--- config.mk ---
export PLATFORM = ihp-sg13g2
export DESIGN_NAME = pwm_dt_core
export DESIGN_NICKNAME = d
export VERILOG_FILES = /design/src/rtl/pwm_dt_core.sv
export SDC_FILE = /design/constraint.sdc
export NUM_CORES = 1
export LEC_CHECK = 0
export ABC_AREA = 1
export BUFFER_PORTS_ARGS = -buffer_cell sg13g2_buf_2
export CAP_MARGIN = 10
export CORE_ASPECT_RATIO = 0.75
export CORE_MARGIN = 20
export CORE_UTILIZATION = 30
export DETAILED_ROUTE_END_ITERATION = 16
export PLACE_DENSITY = 0.44
export SETUP_SLACK_MARGIN = 0.5
export SYNTH_ARGS = -nofsm -noshare
export SYNTH_HDL_FRONTEND = slang
export SYNTH_SLANG_ARGS = --single-unit
export TNS_END_PERCENT = 10
--- constraint.sdc ---
create_clock -name clk -period 2.6 [get_ports clk]
set_input_delay 0.13 -clock clk [delete_from_list [all_inputs] [get_ports clk]]
set_output_delay 0.13 -clock clk [all_outputs]
set_load 0.02 [all_outputs]
--- src/rtl/pwm_dt_core.sv ---
// pwm_dt_core: counter PWM with complementary outputs, dead time and double-buffered config
module pwm_dt_core #(
  parameter int WIDTH = 8,
  parameter int DT_W  = 4
) (
  input  logic             clk,
  input  logic             rst_n,
  input  logic             en,
  input  logic             cfg_valid,
  output logic             cfg_ready,
  input  logic [WIDTH-1:0] cfg_period,
  input  logic [WIDTH-1:0] cfg_duty,
  input  logic [DT_W-1:0]  cfg_dead,
  output logic             pwm_h,
  output logic             pwm_l,
  output logic             period_start
);
  typedef enum logic [3:0] {
    S_OFF  = 4'b0001,
    S_H    = 4'b0010,
    S_L    = 4'b0100,
    S_DEAD = 4'b1000
  } state_t;
  state_t           r_state, w_state_nxt, w_side;
  logic [WIDTH-1:0] r_cnt, r_period, r_duty, r_sh_period, r_sh_duty;
  logic [DT_W-1:0]  r_dead, r_sh_dead, r_dt, w_dt_nxt;
  logic             r_pending, r_pstart;
  logic             w_wrap, w_raw, w_apply, w_accept, w_edge;
  assign w_wrap       = r_cnt == r_period;
  assign w_raw        = r_cnt < r_duty;
  assign w_accept     = cfg_valid & ~r_pending;
  assign w_apply      = r_pending & (~en | w_wrap);
  assign w_side       = w_raw ? S_H : S_L;
  assign w_edge       = (r_state == S_OFF) | (r_state == S_H & ~w_raw) | (r_state == S_L & w_raw);
  assign cfg_ready    = ~r_pending;
  assign pwm_h        = r_state[1];
  assign pwm_l        = r_state[2];
  assign period_start = r_pstart;
  // shadow capture on handshake, shadow-to-active only at a period boundary or while stopped
  always_ff @(posedge clk or negedge rst_n) begin
    if (!rst_n) begin
      r_sh_period <= '0;
      r_sh_duty   <= '0;
      r_sh_dead   <= '0;
      r_pending   <= 1'b0;
      r_period    <= '1;
      r_duty      <= '0;
      r_dead      <= '0;
    end else if (w_accept) begin
      r_sh_period <= cfg_period;
      r_sh_duty   <= cfg_duty;
      r_sh_dead   <= cfg_dead;
      r_pending   <= 1'b1;
    end else if (w_apply) begin
      r_period    <= r_sh_period;
      r_duty      <= r_sh_duty;
      r_dead      <= r_sh_dead;
      r_pending   <= 1'b0;
    end
  end
  // period counter, held at zero while disabled; start pulse follows the zero count
  always_ff @(posedge clk or negedge rst_n) begin
    if (!rst_n) begin
      r_cnt    <= '0;
      r_pstart <= 1'b0;
    end else begin
      r_cnt    <= (!en || w_wrap) ? '0 : r_cnt + 1'b1;
      r_pstart <= en & (r_cnt == '0);
    end
  end
  // every phase change passes through r_dead low/low cycles before the new side drives
  always_comb begin
    w_state_nxt = r_state;
    w_dt_nxt    = r_dt;
    if (!en) begin
      w_state_nxt = S_OFF;
    end else if (w_edge) begin
      w_state_nxt = (r_dead == '0) ? w_side : S_DEAD;
      w_dt_nxt    = r_dead - 1'b1;
    end else if (r_state == S_DEAD) begin
      w_state_nxt = (r_dt == '0) ? w_side : S_DEAD;
      w_dt_nxt    = r_dt - 1'b1;
    end
  end
  // one-hot state register; its bits drive the outputs directly
  always_ff @(posedge clk or negedge rst_n) begin
    if (!rst_n) begin
      r_state <= S_OFF;
      r_dt    <= '0;
    end else begin
      r_state <= w_state_nxt;
      r_dt    <= w_dt_nxt;
    end
  end
endmodule

Yosys cells after proc, flatten, opt, wreduce, memory -nomap -nowiden. Cells that the tools add are included.

Add/sub/neg operators: 3. Magnitude comparators: 1. Equality and inequality tests: 6. Multiplexer cells: 11. Bitwise operators: 12. Reductions and logical operators: 9.

Operator list (number): $mux 4 (7); $add 8x1->8 const B (1); $eq 8x8->1 (1); $logic_not 4->1 (2); $logic_not 8->1 (1); $lt 8x8->1 (1); $mux 8 (1); $sub 4x1->4 const B (2); $and 1x1->1 (5); $eq 4x1->1 const B (1); $eq 4x2->1 const B (1); $eq 4x3->1 const B (1); $eq 4x4->1 const B (1); $not 1->1 (4); $reduce_and 2->1 (2); $reduce_bool 2->1 (2); $mux 3 (1); $ne 3x1->1 const B (1); $or 1x1->1 (3); $mux 1 (2); $logic_not 1->1 (1); $logic_or 1x1->1 (1).

Register bits: 58. Word-level logic and storage cells: 53.

Logic depth before layout (Yosys ltp). Gate-level depths: netlist of the first run.

Word-level depth: 7. Depth in mapped cells: 21. Mapped depth without buffers: 21.

Least setup slack after synthesis of the first run. No wires, ideal clock.

Path type: register to register. Start: reg r_cnt[0]. End: reg r_state[1]. Data arrival time: 1.309 ns. Data required time: 2.483 ns. Slack: 1.173 ns. Cell stages (with the launch flop): 20. Path buffers: 0. Path through: dfrbpq_1 inv_2 nand2_1 nand2_2 nand2_2 nand2_2 nand2_2 nand2_2 nand2_2 nand2_2 nand2_2 inv_2 nand3_1 nand2_2 nand2_1 nand2_2 nand2_2 nor3_2 nand3_1 nand2_1.

Word-level cells in the longest chain between the ends: 7. Elaborated cells between the ends (all ways): 13. Those cells by class: 1 x order compare; 1 x eq/ne; 6 x mux; 5 x bitwise.

Ends and longest elaborated chain: from (decl) (line 25) `logic [WIDTH-1:0] r_cnt, r_period, r_duty, r_sh_period, r_sh_duty;`; from (signal assigned) (line 67) `r_cnt <= (!en || w_wrap) ? '0 : r_cnt + 1'b1;`; $lt 8x8->1 (*) (line 30) `assign w_raw = r_cnt < r_duty;`; $not 1->1 (line 34) `assign w_edge = (r_state == S_OFF) | (r_state == S_H & ~w_raw) | (r_state == S_L & w_raw);`; $and 1x1->1 (line 34); $or 1x1->1 (2 in series) (line 34); $mux 4 (line 77) `end else if (w_edge) begin`; $mux 4 (line 75) `if (!en) begin`; to (signal assigned) (line 91) `r_state <= w_state_nxt;`; to (decl) (line 24) `state_t r_state, w_state_nxt, w_side;`.

Every way passes the cells marked *; elsewhere a longest branch is shown, timed or not. The select of a mux whose other input is x is not followed. A chain may end at the register's enable or synchronous reset.

Worst setup path after layout of the first run. Ends and elaborated chain as after synthesis.

==> impl_metrics.json, run 1 <==
{
  "drt_iter0_markers": 24,
  "num-nets-final": 350,
  "seq_area_um2": 2841,
  "drive_gt1_frac": 0.2121,
  "clk_latency_ns": 0.29,
  "path_clk_slew_ns": 0.03,
  "max_stage_delay_ns": 0.23,
  "r2r_start": "r_cnt[0]",
  "grt_pass1_vias": 2056,
  "hold_end": "r_sh_period[6]",
  "slew_violations": 0,
  "root_buffer": "buf_8",
  "violations": "fanout limit",
  "utilization": 0.3843,
  "maxCapViolations": 0,
  "ys_ff_latch": 58,
  "viasPerCell": 5.697,
  "place_congestion": 0.4863,
  "cts_max_path_buffers": 2,
  "fillers": 977,
  "fp.dieH_um": 150.2,
  "rows": 28,
  "drv_fanout": 1,
  "timing.final.ws_setup_ns": 0.9047,
  "syn-num-nets": 294,
  "max_freq_ghz": 0.5899,
  "synth_area_leaders": "dfrbpq_1 59%, mux2_1 9.3%, nand2_1 6.1%, nor2_1 3.9%, inv_1 2.9%",
  "htree_levels": 4,
  "p_leak_uw": 0.6332,
  "rr_endpoint": "r_state[1]",
  "antenna_found_initial": 0,
  "ctsResizeCount": 0,
  "cts_buffers": 17,
  "groute.usage.overall": 0.04250,
  "maxSlewHeadroom": 0.8926,
  "vias": 1880,
  "setup_viol": 0,
  "cp_data_arrival_time_ns": 1.87,
  "cpMostUsedCell": "nand2_2",
  "crit_fanout": 8,
  "areaGrowthSynthToFinish_pct": 22.65,
  "worstMarginPinSlew_ns": 0.2693,
  "cts_tree": "done",
  "ctsHoldBuffers": 0,
  "layout_min_cycle_time_ns": 1.695,
  "fin_worst_skew_ns": 0.004659,
  "placedCellCount": 307,
  "setup.worst_path.class": "flop to flop",
  "fin_setup_tns_ns": 0,
  "firstDrtPassIters": 3,
  "yosys.area.top_type_share": 0.5852,
  "path_delay_family": "simple AND/OR/NAND/NOR gates",
  "required_ns": 2.77,
  "wl_per_cell_um": 24.47,
  "r2r_setup_slack_ns": 0.90,
  "core_area_um2": 15500,
  "ioPinCount": 28,
  "multi_input_area_um2": 1789,
  "totalWireLength_mm": 8.076,
  "clock_sinks": 58,
  "worstHoldPathCells": 2,
  "synthDistinctLibCells": 24,
  "synthTopCellsByCount": "58 x dfrbpq_1, 41 x nand2_1, 26 x inv_1, 26 x nor2_1, 25 x mux2_1",
  "route.detailed.drc": 0,
  "grt_max_degree": 17,
  "design.die.area_um2": 28070,
  "cp.depth": 18,
  "hp-start": "cfg_period[6]",
  "yosysWarnings": 1,
  "critPathSlowestCell": "dfrbpq_1",
  "ir_drop_v": 0.002608,
  "run_status": "complete, but fails checks",
  "fin_crit_sh": 0.6520,
  "hold_violations": 0,
  "dp_slack_ns": 0.9192,
  "antenna_left": 0,
  "syn_area_um2": 4855,
  "crit_buf_inv": 2,
  "die_x_um": 186.9,
  "powerDensity_nw_per_um2": 609.4,
  "synthCells": 270,
  "initial_core_util": 0.3133,
  "taps": 0,
  "grt_first_pass_wirelength_mm": 12.67,
  "avgSynthCellArea_um2": 17.98,
  "synth_seq_area_share": 0.5852,
  "overflow": 0,
  "port_buffers": 27,
  "critPathCaptureType": "flop",
  "worst_setup_path_start_kind": "flop",
  "grt_setup_unrepaired": "no",
  "synth_top_area_cell": "dfrbpq_1",
  "hold_class": "input port to flop",
  "synth_most_common_cell": "dfrbpq_1",
  "rr_worst_depth": 18,
  "post-cts-setup-buffers": 0,
  "antennaDiodeCount": 0,
  "fin_cells": 330,
  "ys.flop_type": "dfrbpq_1",
  "place_hpwl_mm": 6.090,
  "path_cells": "inv_2, nand2_1, nand2_2, nand2_2, nand2_2, nand2_2, nand2_2, nand2_2, nand2_2, nand2_2, inv_2, nand3_1, nand2_2, nand2b_1, nor2b_1, nor3_2, nand3_1, nand2_1"
}
[state kept, by name, summed over array words and instances, names as in the netlist, 8 cells and up]
name,count
r_cnt,8
r_duty,8
r_sh_duty,8
r_sh_period,8
r_period,8
[per-stage QoR]
stage                     area (um2)  hold slack, ns  power, uW
after floorplan                 4855          0.2270       2205
after global placement          5173          0.2642       2392
after detailed placement        5173          0.2677       2380
after CTS                       5955        0.008402       3666
after global routing            5955        0.001682       3796
final                           5955         0.03216       3629
[report_power, final]
group          switching, uW  total [uW]  internal [uW]
clock                    341        1270            925
sequential               118        1740           1620
combinational            344         627            283
[logic make-up after synthesis]
kind of cell,share of synthesized area
XOR/XNOR,0.01495
AND/OR/NAND/NOR,0.2078
AO/OA/AOI/OAI,0.05228
multiplexers,0.09343
flip-flops,0.5852
buffers and inverters,0.04634
[placed cells by master, fill, tap and decap left out, types with 4 or more instances in the layout]
master	instances
nand2_1	41
nand2_2	13
mux2_1	25
nor2_1	26
buf_1	16
o21ai_1	12
buf_2	27
inv_2	4
a21oi_1	10
nor2_2	5
dfrbpq_1	58
nand2b_1	5
inv_1	32
nand3_1	11
nor3_1	7
a22oi_1	5
buf_16	16
[cell type report]
cell class | count | area share
Clock buffer | 17 | 0.1258
Clock inverter | 6 | 0.005484
Inverter | 31 | 0.03047
Multi-Input combinational cell | 175 | 0.3004
Sequential cell | 58 | 0.4771
Timing Repair Buffer | 43 | 0.06063
[how the worst max path moves through the flow]
stage | to | from
after floorplan | r_state[1] | r_cnt[0]
after global placement | r_dead[3] | r_cnt[7]
after detailed placement | r_duty[6] | r_cnt[7]
after CTS | r_dt[1] | r_cnt[0]
after global routing | r_dt[1] | r_cnt[0]
final | r_state[1] | r_cnt[0]
[layer usage]
layer   vias up  part of all wire  routed length (um)  global-route usage
Metal1     1047                 -                   -                   -
Metal2      827              0.47                3766             0.08633
Metal3        6              0.53                4267             0.08340
Metal4        0            0.0051                  41                   0
Metal5        -                 0                   0                   0
Note: power is estimated with default switching activity, not from simulation.
==> run 2, diff against run 1 <==
--- a/config.mk
+++ b/config.mk
@@ -12,7 +12,7 @@
 export CORE_MARGIN = 20
 export CORE_UTILIZATION = 30
 export DETAILED_ROUTE_END_ITERATION = 16
-export PLACE_DENSITY = 0.44
+export PLACE_DENSITY = 0.46
 export SETUP_SLACK_MARGIN = 0.5
 export SYNTH_ARGS = -nofsm -noshare
 export SYNTH_HDL_FRONTEND = slang
==> constraint.sdc (replaced) <==
create_clock -name clk -period 1.4 [get_ports clk]
set_input_delay 0.07 -clock clk [delete_from_list [all_inputs] [get_ports clk]]
set_output_delay 0.07 -clock clk [all_outputs]
set_load 0.02 [all_outputs]
==> run 2 against run 1 <==
  * The run ends with fanout limit, setup timing unresolved
  * Maximum frequency grew 4.1%
  * Final cell count is 29% higher
  * Worst setup slack lost 1.1 ns
  * Critical path type unchanged
  * Clock power increased by 93%
  * Combinational power rose to 2.8 times the previous value
  * Register-to-register slack got worse by 1.1 ns
  * First-iteration DRC count increased to 3.6 times the previous value
  * Critical path depth rose by 5
  * Count of clock-buffer cells in the layout grew 9
  * Wire length increased by 13%
  * Via count up 18%
  * Clock skew is 0.0063 ns higher
  * Largest cell class unchanged
==> impl_metrics.json, run 2 (synthesis results as in run 1) <==
{
  "run_status": "complete, but fails checks",
  "violations": "fanout limit, setup timing",
  "cts_tree": "done",
  "setup.worst_path.class": "flop to flop",
  "fin_worst_skew_ns": 0.01098,
  "internal_power_uw": 5721,
  "rr_worst_depth": 23,
  "drt_iter0_markers": 87,
  "initial_core_util": 0.3133,
  "path_cells": "inv_4, nor2_2, nor2_2, nand2_2, nand2_2, nand2_2, nand2_2, nand2_2, nand2_2, nand2_2, buf_1, buf_1, buf_1, buf_1, buf_1, buf_2, buf_2, buf_2, buf_1, buf_1, buf_2, nand3_1, nand2_1",
  "crit_buf_inv": 12,
  "cp.depth": 23,
  "overflow": 0,
  "maxSlewHeadroom": 0.9049,
  "cts_buffers": 17,
  "ir_drop_v": 0.01724,
  "cp_data_arrival_time_ns": 1.80,
  "multi_input_area_um2": 1974,
  "slew_violations": 0,
  "p_leak_uw": 0.5756,
  "num-nets-final": 436,
  "power_frac_comb": 0.236,
  "crit_path_end": "r_state[2]",
  "fin_crit_sh": 1.164,
  "path_delay_family": "buffers and inverters",
  "seq_area_um2": 2854,
  "grt_pass1_vias": 2398,
  "route.detailed.drc": 0,
  "worst_setup_path_start_kind": "flop",
  "max_stage_delay_ns": 0.20,
  "layout_min_cycle_time_ns": 1.629,
  "taps": 0,
  "critPathSlowestCell": "dfrbpq_2",
  "r2r_setup_slack_ns": -0.23,
  "htree_levels": 4,
  "fillers": 910,
  "p_seq_frac": 0.435,
  "firstDrtPassIters": 4,
  "p_sw_uw": 1717,
  "drv_fanout": 1,
  "grt_setup_unrepaired": "yes",
  "port_buffers": 27,
  "setup_viol": 7,
  "viasPerCell": 5.226,
  "grt_first_pass_wirelength_mm": 14.36,
  "antenna_left": 0,
  "path_clk_slew_ns": 0.03,
  "layout_commonest_cell": "buf_1",
  "cts_max_path_buffers": 2,
  "wl_per_cell_um": 21.45,
  "vias": 2221,
  "areaGrowthSynthToFinish_pct": 49.14,
  "layout_common_cells": "68 x buf_1, 51 x dfrbpq_1, 41 x buf_2, 32 x nand2_2, 29 x inv_1",
  "swShare": 0.2308,
  "core_area_um2": 15500,
  "crit_fanout": 3,
  "place_hpwl_mm": 6.435,
  "root_buffer": "buf_8",
  "drive_gt1_frac": 0.3365,
  "place_congestion": 0.4817,
  "p_total_uw": 7438,
  "max_freq_ghz": 0.6138,
  "maxCapViolations": 0,
  "totalWireLength_mm": 9.117,
  "worstMarginPinSlew_ns": 0.2384,
  "utilization": 0.4673,
  "rows": 28,
  "fp.dieH_um": 150.2,
  "powerDensity_nw_per_um2": 1027,
  "rr_endpoint": "r_state[2]",
  "die_x_um": 186.9,
  "p_clk_frac": 0.329,
  "antenna_found_initial": 0,
  "dp_slack_ns": -0.1609,
  "antennaDiodeCount": 0,
  "clk_latency_ns": 0.30,
  "required_ns": 1.57,
  "timing.final.ws_setup_ns": -0.2293,
  "groute.usage.overall": 0.04719,
  "design.die.area_um2": 28070,
  "ioPinCount": 28,
  "critPathCaptureType": "flop",
  "clock_sinks": 58,
  "grt_max_degree": 17,
  "hold_violations": 0,
  "r2r_start": "r_cnt[2]",
  "hold_class": "input port to flop",
  "cp-startpoint": "r_cnt[2]"
}
run 2: changes by cell type in the layout (fill, tap and decap cells not counted), moves of 7 or more:
cell,delta
buf_1,+52
buf_2,+14
dfrbpq_1,-7
dfrbpq_2,+7
dlygate4sd3_1,+21
nand2_1,-19
nand2_2,+19
nor2_1,-10
nor2_2,+10
run 2: timing repair:
item,CTS,global route
hold endpoints to repair,21,0
hold buffers,21,0
resized for setup,44,25
pin swaps,18,13
setup endpoints to repair,50,55
setup buffers,18,4
run 2: power groups by stage:
stage | Sequential [uW] | Clock (uW) | Combinational, uW
3_5_place_dp | 3240 | 0 | 1400
6_report | 3240 | 2450 | 1760
3_3_place_gp | 3250 | 0 | 1390
2_1_floorplan | 3180 | 0 | 945
4_1_cts | 3240 | 2490 | 1630
5_1_grt | 3280 | 2560 | 1930
run 2: area by class of cell:
class                           count  share of cell area
Clock buffer                       26              0.1125
Clock inverter                      6            0.004510
Inverter                           31             0.02631
Multi-Input combinational cell    175              0.2726
Sequential cell                    58              0.3941
Timing Repair Buffer              129              0.1899
run 2: metrics by stage:
step / hold slack (ns) / instance area (um2) / TNS (ns) / instances
2_1_floorplan: 0.1670 / 4873 / -0.02675 / 270
3_3_place_gp: 0.2619 / 5547 / -0.3164 / 350
3_5_place_dp: 0.2626 / 5547 / -0.6294 / 350
4_1_cts: 0.02161 / 7089 / -0.6582 / 421
5_1_grt: 0.04332 / 7241 / -1.971 / 425
6_report: 0.04819 / 7241 / -0.7055 / 425
run 2: per-layer routing:
metal	routed length, um	vias to the layer above	track usage	part of all wire
Metal1	-	1235	-	-
Metal2	4537	962	0.1070	0.50
Metal3	4335	24	0.08164	0.48
Metal4	244	0	0.003095	0.027
Metal5	0	-	0	0
run 2: worst min path at each step:
stage,end,depth (start not counted),startpoint,slack (ns)
6_report,r_state[0],3,en,0.05
5_1_grt,r_state[1],5,en,0.04
4_1_cts,r_state[1],5,en,0.02
3_5_place_dp,r_sh_dead[1],2,cfg_dead[1],0.26
3_3_place_gp,r_sh_period[6],2,cfg_period[6],0.26
2_1_floorplan,period_start,0,rst_n,0.17
run 2: tightest hold or removal path: stages:
cell	delay, ns
buf_2	0.06
inv_1	0.11
a21oi_1	0.05
